## src/rtl/flit_packetizer_if.sv

```systemverilog
// Link bundle for the flit packetizer: destination and payload handshakes on
// the upstream side, the flit link to the router on the downstream side.
interface flit_packetizer_if #(
    parameter int DATA_WIDTH = 32,
    parameter int TYPE_WIDTH = 2,
    parameter int DEST_WIDTH = 4
);
    localparam int PW = DATA_WIDTH - TYPE_WIDTH;

    logic [DEST_WIDTH-1:0] dest_in;
    logic                  dest_valid;
    logic                  dest_ready;
    logic [PW-1:0]         payload_in;
    logic                  payload_valid;
    logic                  payload_ready;
    logic [DATA_WIDTH-1:0] data_out;
    logic                  valid_out;
    logic                  ready_out;
    logic                  busy;

    // Traffic source / flit sink side
    modport master (
        output dest_in, dest_valid, payload_in, payload_valid, ready_out,
        input  dest_ready, payload_ready, data_out, valid_out, busy
    );

    // Packetizer side
    modport slave (
        input  dest_in, dest_valid, payload_in, payload_valid, ready_out,
        output dest_ready, payload_ready, data_out, valid_out, busy
    );
endinterface

```

## src/rtl/flit_packetizer.sv

```systemverilog
// Source-side network interface: wraps a destination plus FlitPerPacket-1
// payload words into a head/body.../tail wormhole packet, one flit per cycle.
module flit_packetizer #(
    parameter int INDEX         = 1,
    parameter int DATA_WIDTH    = 32,
    parameter int TYPE_WIDTH    = 2,
    parameter int DEST_WIDTH    = 4,
    parameter int FlitPerPacket = 6
) (
    input  logic             clk,
    input  logic             rst,
    flit_packetizer_if.slave bus
);
    localparam int CW = $clog2(FlitPerPacket);

    localparam logic [TYPE_WIDTH-1:0] T_HEAD = TYPE_WIDTH'(2'b01);
    localparam logic [TYPE_WIDTH-1:0] T_BODY = TYPE_WIDTH'(2'b10);
    localparam logic [TYPE_WIDTH-1:0] T_TAIL = TYPE_WIDTH'(2'b11);
    localparam logic [DEST_WIDTH-1:0] SRC_ID = DEST_WIDTH'(INDEX);
    // Count value of the last body flit; unused when a packet has no bodies
    localparam logic [CW-1:0] LAST_BODY = CW'((FlitPerPacket >= 3) ? FlitPerPacket - 3 : 0);

    typedef enum logic [1:0] {
        S_IDLE,
        S_BODY,
        S_TAIL
    } state_t;

    state_t                state;
    logic [CW-1:0]         cnt;
    logic [DATA_WIDTH-1:0] data_q;
    logic                  valid_q;
    logic                  busy_q;
    logic                  load_ok;
    logic                  dest_hs;
    logic                  pay_hs;
    logic [DATA_WIDTH-1:0] head_flit;

    // The output register can take a new flit when empty or being drained this cycle
    assign load_ok = !valid_q || bus.ready_out;

    assign bus.dest_ready    = rst && (state == S_IDLE) && load_ok;
    assign bus.payload_ready = rst && (state != S_IDLE) && load_ok;
    assign dest_hs           = bus.dest_valid && bus.dest_ready;
    assign pay_hs            = bus.payload_valid && bus.payload_ready;

    assign bus.data_out  = data_q;
    assign bus.valid_out = valid_q;
    assign bus.busy      = busy_q;

    // Head flit: type, zero padding, source index, destination index
    always_comb begin
        head_flit = '0;
        head_flit[DATA_WIDTH-1 -: TYPE_WIDTH]   = T_HEAD;
        head_flit[2*DEST_WIDTH-1 -: DEST_WIDTH] = SRC_ID;
        head_flit[DEST_WIDTH-1:0]               = bus.dest_in;
    end

    // Packet FSM and output register; reset drops any half-sent packet
    always_ff @(posedge clk or negedge rst) begin
        if (!rst) begin
            state   <= S_IDLE;
            cnt     <= '0;
            data_q  <= '0;
            valid_q <= 1'b0;
            busy_q  <= 1'b0;
        end else begin
            if (dest_hs) begin
                data_q  <= head_flit;
                valid_q <= 1'b1;
                busy_q  <= 1'b1;
                cnt     <= '0;
                state   <= (FlitPerPacket == 2) ? S_TAIL : S_BODY;
            end else if (pay_hs) begin
                valid_q <= 1'b1;
                if (state == S_BODY) begin
                    data_q <= {T_BODY, bus.payload_in};
                    cnt    <= cnt + CW'(1);
                    if (cnt == LAST_BODY) begin
                        state <= S_TAIL;
                    end
                end else begin
                    data_q <= {T_TAIL, bus.payload_in};
                    busy_q <= 1'b0;
                    state  <= S_IDLE;
                end
            end else if (bus.ready_out) begin
                valid_q <= 1'b0;
            end
        end
    end
endmodule
```

## src/flat_wrapper.sv

```systemverilog
// flat-port wrapper written by rule: the top's interface ports become plain ports
module flit_packetizer_flat 
#(
    parameter int INDEX         = 1,
    parameter int DATA_WIDTH    = 32,
    parameter int TYPE_WIDTH    = 2,
    parameter int DEST_WIDTH    = 4,
    parameter int FlitPerPacket = 6
)
  (clk, rst, bus_dest_in, bus_dest_valid, bus_payload_in, bus_payload_valid, bus_ready_out, bus_dest_ready, bus_payload_ready, bus_data_out, bus_valid_out, bus_busy);
  flit_packetizer_if #(.DATA_WIDTH(DATA_WIDTH), .TYPE_WIDTH(TYPE_WIDTH), .DEST_WIDTH(DEST_WIDTH)) bus_i ();
  input  logic clk;
  input  logic rst;
  input wire logic [$bits(bus_i.dest_in)-1:0] bus_dest_in;
  input wire logic [$bits(bus_i.dest_valid)-1:0] bus_dest_valid;
  input wire logic [$bits(bus_i.payload_in)-1:0] bus_payload_in;
  input wire logic [$bits(bus_i.payload_valid)-1:0] bus_payload_valid;
  input wire logic [$bits(bus_i.ready_out)-1:0] bus_ready_out;
  output wire logic [$bits(bus_i.dest_ready)-1:0] bus_dest_ready;
  output wire logic [$bits(bus_i.payload_ready)-1:0] bus_payload_ready;
  output wire logic [$bits(bus_i.data_out)-1:0] bus_data_out;
  output wire logic [$bits(bus_i.valid_out)-1:0] bus_valid_out;
  output wire logic [$bits(bus_i.busy)-1:0] bus_busy;
  assign bus_i.dest_in = bus_dest_in;
  assign bus_i.dest_valid = bus_dest_valid;
  assign bus_i.payload_in = bus_payload_in;
  assign bus_i.payload_valid = bus_payload_valid;
  assign bus_i.ready_out = bus_ready_out;
  assign bus_dest_ready = bus_i.dest_ready;
  assign bus_payload_ready = bus_i.payload_ready;
  assign bus_data_out = bus_i.data_out;
  assign bus_valid_out = bus_i.valid_out;
  assign bus_busy = bus_i.busy;
  flit_packetizer #(.INDEX(INDEX), .DATA_WIDTH(DATA_WIDTH), .TYPE_WIDTH(TYPE_WIDTH), .DEST_WIDTH(DEST_WIDTH), .FlitPerPacket(FlitPerPacket)) u_core (.clk(clk), .rst(rst), .bus(bus_i));
endmodule
```

## config.mk

```make
export PLATFORM = asap7
export DESIGN_NAME = flit_packetizer_flat
export DESIGN_NICKNAME = d
export VERILOG_FILES = /design/src/rtl/flit_packetizer_if.sv /design/src/rtl/flit_packetizer.sv /design/src/flat_wrapper.sv
export SDC_FILE = /design/constraint.sdc
export NUM_CORES = 1
export LEC_CHECK = 0
export ABC_CLOCK_PERIOD_IN_PS = 560
export CORE_MARGIN = 1.2
export CORE_UTILIZATION = 35
export CORNER = BC
export CTS_CLUSTER_SIZE = 12
export DETAILED_ROUTE_END_ITERATION = 8
export DONT_BUFFER_PORTS = 1
export GPL_TIMING_DRIVEN = 0
export MAX_ROUTING_LAYER = M5
export PLACE_DENSITY_LB_ADDON = 0.1
export SYNTH_ARGS = -nofsm -noshare
export SYNTH_HDL_FRONTEND = slang
export SYNTH_SLANG_ARGS = --single-unit
```

## constraint.sdc

```tcl
# times in ps, capacitances in fF
create_clock -name clk -period 560 [get_ports clk]
set_clock_uncertainty 20 [all_clocks]
set_input_delay 0 -clock clk [delete_from_list [all_inputs] [get_ports clk]]
set_output_delay 0 -clock clk [all_outputs]
set_load 0.5 [all_outputs]
```

==> results of run 1 <==
[how the worst min path moves through the flow]
stage                         endpoint  slack [ps]  depth (start not counted)
6_report       u_core.bus.data_out[30]           2                          5
3_3_place_gp   u_core.bus.data_out[10]         -36                          0
2_1_floorplan          u_core.bus.busy         -37                          0
4_1_cts         u_core.bus.data_out[8]         -37                          3
3_5_place_dp   u_core.bus.data_out[10]         -36                          0
5_1_grt        u_core.bus.data_out[30]           1                          5
[cells in the mapped netlist]
master / count / share of area (%)
DFFASRHQNx1: 39 / 58
INVx1: 39 / 6.7
AO22x2: 17 / 9.8
AO21x1: 8 / 2.8
AO22x1: 7 / 3.6
NOR2x1: 7 / 2.4
NAND2x1: 6 / 2.1
BUFx2: 4 / 1.1
OA22x2: 4 / 2.3
AND2x2: 3 / 1.0
OA21x2: 3 / 1.2
OAI21x1: 3 / 1.4
BUFx6f: 2 / 1.1
OR3x1: 2 / 0.69
AND3x1: 1 / 0.34
AND3x4: 1 / 0.80
AND4x1: 1 / 0.40
AND4x2: 1 / 0.46
AOI21x1: 1 / 0.46
AOI22x1: 1 / 0.57
BUFx3: 1 / 0.34
NOR2x2: 1 / 0.57
OA211x2: 1 / 0.46
OR4x1: 1 / 0.40
TIEHIx1: 1 / 0.17
XOR2x2: 1 / 0.63
[worst reg2reg max path, delay by kind of cell (launching register included)]
kind                   cells  stage delay [ps]
DFF                        1               56
and+or+nand+nor            2               56
buffers and inverters      4               59
AOI/OAI and AO/OA          2               49
[cells in the final DEF, fill, tap and decap left out, drive strengths merged]
cell	synthesis	final
AO21	8	8
OA211	1	1
TIEHI	1	39
AOI21	1	1
OAI21	3	3
OR3	2	2
AOI22	1	1
NAND2	6	6
AND2	3	3
DFFASRHQN	39	39
INV	39	39
OA22	4	4
BUF	7	217
OR4	1	1
OA21	3	3
AND4	2	2
XOR2	1	1
NOR2	8	8
AO22	24	24
AND3	2	2
[timing repair]
| item | in CTS | in global routing |
|---|---|---|
| hold endpoints to repair | 79 | 24 |
| setup endpoints to repair | 0 | 0 |
| hold buffers | 104 | 98 |
[area by class of cell]
class | instances | share of cell area, %
timing repair buffer | 202 | 33.20
multi-input combinational | 70 | 18.51
tap | 62 | 4.076
buffer | 7 | 1.512
tie | 39 | 3.846
inverter | 39 | 3.846
clock buffer | 8 | 1.677
sequential | 39 | 33.33
[cells by family (layout without fill, tap and decap cells)]
family                 count (synthesis)  in the layout  share of synthesized area (%)
AO/OA/AOI/OAI                         45             45                          22.49
buffers and inverters                 46            256                          9.352
other                                  1             39                         0.1721
flip-flops                            39             39                          58.18
AND/OR/NAND/NOR                       24             24                          9.180
XOR/XNOR                               1              1                         0.6311
[per-layer routing]
metal	track usage (%)	wire length [um]	up-vias
M7	-	0	-
M6	-	0	0
M5	2.604	40	0
M4	2.943	67	48
M3	12.86	392	146
M2	12.92	237	1321
M1	-	-	960
[power by group through the flow]
stage	clock network [mW]	logic, mW	registers, mW
after floorplan	0	0.126	0.192
after global placement	0	0.141	0.195
after detailed placement	0	0.142	0.195
after CTS	0.0629	0.214	0.192
after global routing	0.0649	0.307	0.196
final	0.0616	0.291	0.193
[registers in the layout, indices dropped and copies added, names as in the netlist]
| name | cells |
|---|---|
| u_core.bus.data_out | 32 |
| u_core.cnt | 3 |
| u_core.state | 2 |
| u_core.bus.busy | 1 |
| u_core.bus.valid_out | 1 |
[through the flow]
step	total power, mW	utilization, %	area [um^2]	hold WS (ps)
finish	0.5456	62.50	44.35	2.365
global route	0.5674	62.50	44.35	1.392
CTS	0.4691	52.43	37.21	-36.55
detailed placement	0.3368	40.70	28.88	-35.69
global placement	0.3357	40.70	28.88	-35.89
floorplan	0.3183	-	27.08	-36.90
==> results.cfg, run 1 <==
[sta]
setup_viol = 0
drv_slew = 0
setup_ws_ps = 319.2
slew_headroom_pct = 60.57
rsz0062_at_grt = false
min_period_ps = 240.8
tightest_slew_ps = 126.2
fmax_mhz = 4153
fin_crit_sh_pct = 43.00
hold_viol = 0
tns_ps = 0

[global_routing]
overflow = 0
grt_usage_pct = 8.310
grt_pass1_wl_um = 995
grt_max_degree = 40
grt_pass1_vias = 2095

[yosys]
ys_ff_latch = 39
syn_inst = 156
syn_area_per_cell_um2 = 0.1629
ys_seq_area_share_pct = 58.18
ys_types = 26
yosys_warnings = 1
netlist_area_um2 = 25.41

[worst_hold_path]
hold_start = bus_dest_valid
min_path_type = primary input to flip-flop

[power_and_ir_drop]
pwr-share-clk_pct = 11.3
power_density_mw_per_mm2 = 12300
p_leak_nw = 20.49
peakVddDrop_mv = 2.773
swShare_pct = 31.17
pwr-share-seq_pct = 35.3
p_comb_share_pct = 53.4
power.switching_uw = 170.1
p_int_uw = 375.5

[detailed_routing]
antenna_left = 0
first_iter_violations = 36
drt_first_pass_iters = 4
viasPerCell = 5.311
avgRoutedWirePerCell_um = 1.582
vias = 2475
drt-total-wl_um = 737
drc = 0

[worst_setup_path]
critical_path_class = flip-flop to flip-flop
r2r_start = u_core.bus.valid_out
critPathMaxStageDelay_ps = 56
worstPathCellList = OA21x2, AND4x2, NOR2x2, BUFx6f, AO22x2, BUFx2, BUFx2, BUFx2
path_max_fanout = 10
crit_buf_inv = 4
reg2reg_depth = 8
path_delay_family = buffers and inverters
ff2ff_setup_slack_ps = 319
crit_start = u_core.bus.valid_out
end_kind = flip-flop
critPathRequiredTime_ps = 576
crit_top_cell = BUFx2
cp_num_cells = 8
cp.arrival_ps = 257
start_kind = flip-flop
setup.worst_path.end = u_core.bus.data_out[25]
crit_path_top_delay_cell = DFFASRHQNx1
r2r-end = u_core.bus.data_out[25]

[clock_network]
clk_pin_slew_ps = 26
cts_tree = built
cts_num_sinks = 39
worstSkewPairLatency_ps = 39
clockBufferDepth = 2
htreeDepth = 2
cts_setup_buffers = 0
cts_resized = 0
root_buffer = BUFx2
cts_made_buffers = 5

[floorplanning]
die_h_um = 10.92
start_util_pct = 35.81
dieArea_um2 = 119.3
die_w_um = 10.92
row_count = 31
core-area_um2 = 70.96
boundaryPins = 75

[placed_design]
hpwl_um = 404.1
placedCellCount = 256
portBuffers = 0
place_congestion = 0.5393
pre_cts_ws_ps = 353.6

[job]
maxCapViolations = 0

[run_status]
status = finished clean

[finish]
num-fill-cells = 390
ff_latch_area_um2 = 14.78
multi_input_area_um2 = 8.209
instances_no_fill = 466
layout-drive-gt1-share_pct = 61.63
num_antenna_cells = 0
fin_nets = 442
area_growth_pct = 74.53
(Power assumes the default switching activity.)
==> run 2: changes to the inputs <==
--- a/config.mk
+++ b/config.mk
@@ -5,7 +5,8 @@
 export SDC_FILE = /design/constraint.sdc
 export NUM_CORES = 1
 export LEC_CHECK = 0
-export ABC_CLOCK_PERIOD_IN_PS = 560
+export ABC_AREA = 1
+export ABC_CLOCK_PERIOD_IN_PS = 196
 export CORE_MARGIN = 1.2
 export CORE_UTILIZATION = 35
 export CORNER = BC
==> constraint.sdc (replaced) <==
# times in ps, capacitances in fF
create_clock -name clk -period 196 [get_ports clk]
set_clock_uncertainty 20 [all_clocks]
set_input_delay 0 -clock clk [delete_from_list [all_inputs] [get_ports clk]]
set_output_delay 0 -clock clk [all_outputs]
set_load 0.5 [all_outputs]
==> run 2 against run 1 <==
Net effect:
- the run now ends with hold timing, setup timing unresolved
- synthesized cell count rose by 25%
- sequential share of layout area fell by 3.5 points
- largest cell class unchanged
- largest power group unchanged
- global-route usage hardly changed
- clock power is 150% higher
- final cell count rose by 12%
- combinational power rose to 2.5 times the previous value
- hold slack worse by 83 ps
==> results.cfg, run 2 <==
[worst_setup_path]
start_kind = flip-flop
end_kind = flip-flop
reg2reg_depth = 7
cp.arrival_ps = 206
critPathMaxStageDelay_ps = 51
critical_path_class = flip-flop to flip-flop
critPathRequiredTime_ps = 201
r2r_start = u_core.bus.valid_out
r2r-end = u_core.bus.data_out[11]
path_max_fanout = 10
crit_top_cell = NAND2x2
worstPathCellList = OAI21x1, BUFx6f, NOR2x2, NAND2x2, NAND2x2, BUFx12f, OAI22x1
ff2ff_setup_slack_ps = -5
crit_path_top_delay_cell = DFFASRHQNx1

[yosys]
synth_top_area_share_pct = 51.63
ys_seq_area_share_pct = 51.63
ys.flop_type = DFFASRHQNx1
netlist_top_cells_area = DFFASRHQNx1, OAI22x1, INVx1, OAI21x1, NAND2x1
yosys_warnings = 1
netlist_top_cells_count = INVx1, DFFASRHQNx1, OAI22x1
ys_types = 19
synth_top_area_cell = DFFASRHQNx1
synth_most_common_cell = INVx1
syn_area_per_cell_um2 = 0.1468
ys_ff_latch = 39
synthArstFlopShare_pct = 100.0
netlist_area_um2 = 28.64
syn_inst = 195

[placed_design]
pre_cts_ws_ps = -33.87
portBuffers = 0
postPlaceCellArea_um2 = 32.40
hpwl_um = 423.6
place_congestion = 0.5376
placedCellCount = 297

[sta]
fin_crit_sh_pct = 102.4
setup_viol = 23
hold_ws_ps = -80.36
rsz0062_at_grt = true
min_period_ps = 200.7
fmax_mhz = 4983
hold_viol = 46
slew_headroom_pct = 88.45
drv_slew = 0
setup_ws_ps = -4.671
tightest_slew_ps = 36.95

[detailed_routing]
wirelength_m2_um = 275
vias = 2658
drc = 0
drt_first_pass_iters = 2
m4_length_um = 65
first_iter_violations = 67
viasPerCell = 5.082
routed-wl-m3_um = 399
avgRoutedWirePerCell_um = 1.495
antenna_left = 0
drt-total-wl_um = 782

[global_routing]
grt_usage_pct = 8.321
grt_max_degree = 41
grt_pass1_vias = 2309
overflow = 0
grt_pass1_wl_mm = 1.108

[power_and_ir_drop]
peakVddDrop_mv = 7.516
power_density_mw_per_mm2 = 29800
p_comb_share_pct = 49.4
p_leak_nw = 23.53
swShare_pct = 40.83
pwr-share-seq_pct = 40.4
power.switching_uw = 602.8
pwr-share-clk_pct = 10.2
p_int_uw = 873.8

[floorplanning]
core-area_um2 = 77.45
start_util_pct = 36.97
die_w_um = 11.45
dieArea_um2 = 131.0
row_count = 32
boundaryPins = 75
die_h_um = 11.45

[clock_network]
htreeDepth = 2
cts_tree = built
worstSkewPairLatency_ps = 39
cts_num_sinks = 39
clk_pin_slew_ps = 28
root_buffer = BUFx2
clockBufferDepth = 2
cts_made_buffers = 5

[finish]
num-fill-cells = 411
multi_input_area_um2 = 10.32
instances_no_fill = 523
final_cell_mix = BUFx2, INVx1, DFFASRHQNx1, TIEHIx1, OAI22x1
num_antenna_cells = 0
area_growth_pct = 73.01
fin_nets = 497
largest_register_ffs = 32
final_common_cell = BUFx2
layout-drive-gt1-share_pct = 53.59
ff_latch_area_um2 = 14.78
fin_util_pct = 63.97
fin_area_um2 = 49.54

[job]
maxCapViolations = 0

[run_status]
violations = hold timing, setup timing
status = finished, violations left

[worst_hold_path]
min_path_type = primary input to async pin
run 2: cell count changes after synthesis, moves of 4 or more:
cell / before / now
AO22x1: 7 / 0
OAI22x1: 0 / 24
OA22x2: 4 / 0
NAND2x1: 6 / 14
AO22x2: 17 / 0
BUFx2: 4 / 0
OAI21x1: 3 / 12
INVx1: 39 / 67
AO21x1: 8 / 3
NOR2x1: 7 / 11
AOI21x1: 1 / 7
run 2: kinds of logic (layout without fill, tap and decap cells):
group / Yosys count / after routing / synth area share [%]
DFF: 39 / 39 / 51.63
AOI/OAI and AO/OA: 47 / 47 / 21.38
and+or+nand+nor: 33 / 33 / 12.53
other: 1 / 39 / 0.1527
buffers and inverters: 73 / 299 / 13.19
xor gates and xnor gates: 2 / 2 / 1.120
run 2: repair_timing:
item                                    in CTS  in global routing
setup buffers                               14                  2
hold endpoints to repair                    78                 77
hold buffers                               101                101
endpoints found under the setup margin      38                 32
resized for setup                            3                  3
cloned                                       0                  1
pin swaps                                    6                  3
run 2: metal layers:
layer,vias to the layer above,track usage [%],share of wire (%)
M6,0,-,0
M7,-,-,0
M1,1070,-,-
M4,40,2.600,8.3
M5,0,2.316,5.4
M3,145,12.98,51
M2,1403,13.28,35
run 2: through the flow:
step	hold WS, ps	TNS [ps]	power [mW]
final	-80.36	-55.71	1.477
after global routing	-82.87	-152.6	1.539
after CTS	-81.43	-5.714	1.419
after detailed placement	-33.93	-986.5	1.160
after global placement	-34.04	-963.2	1.155
after floorplan	-36.90	-400.5	1.094
run 2: layout make-up:
type,count,area share (%)
multi-input combinational,82,20.84
clock inverter,2,0.2943
buffer,5,1.707
clock buffer,6,0.8829
tap,64,3.767
sequential,39,29.84
timing repair buffer,218,33.17
inverter,68,6.062
tie,39,3.443
run 2: worst max path at each step:
stage                          from                       to  slack (ps)
2_1_floorplan  u_core.bus.valid_out  u_core.bus.data_out[10]         -15
3_3_place_gp   u_core.bus.valid_out  u_core.bus.data_out[21]         -33
3_5_place_dp   u_core.bus.valid_out  u_core.bus.data_out[21]         -34
4_1_cts        u_core.bus.valid_out  u_core.bus.data_out[11]          -1
5_1_grt             u_core.state[0]  u_core.bus.data_out[16]          -9
6_report       u_core.bus.valid_out  u_core.bus.data_out[11]          -5
run 2: power groups by stage:
stage | Combinational, mW | Clock, mW | Sequential, mW
after detailed placement | 0.553 | 0 | 0.607
after CTS | 0.670 | 0.153 | 0.596
after global placement | 0.549 | 0 | 0.605
after floorplan | 0.498 | 0 | 0.595
after global routing | 0.771 | 0.161 | 0.607
final | 0.730 | 0.151 | 0.596
run 2: critical path, delay by kind of cell (launching register included):
family                 cells  cell delay (ps)
AOI/OAI and AO/OA          2               25
buffers and inverters      2               37
DFF                        1               51
and+or+nand+nor            3               48
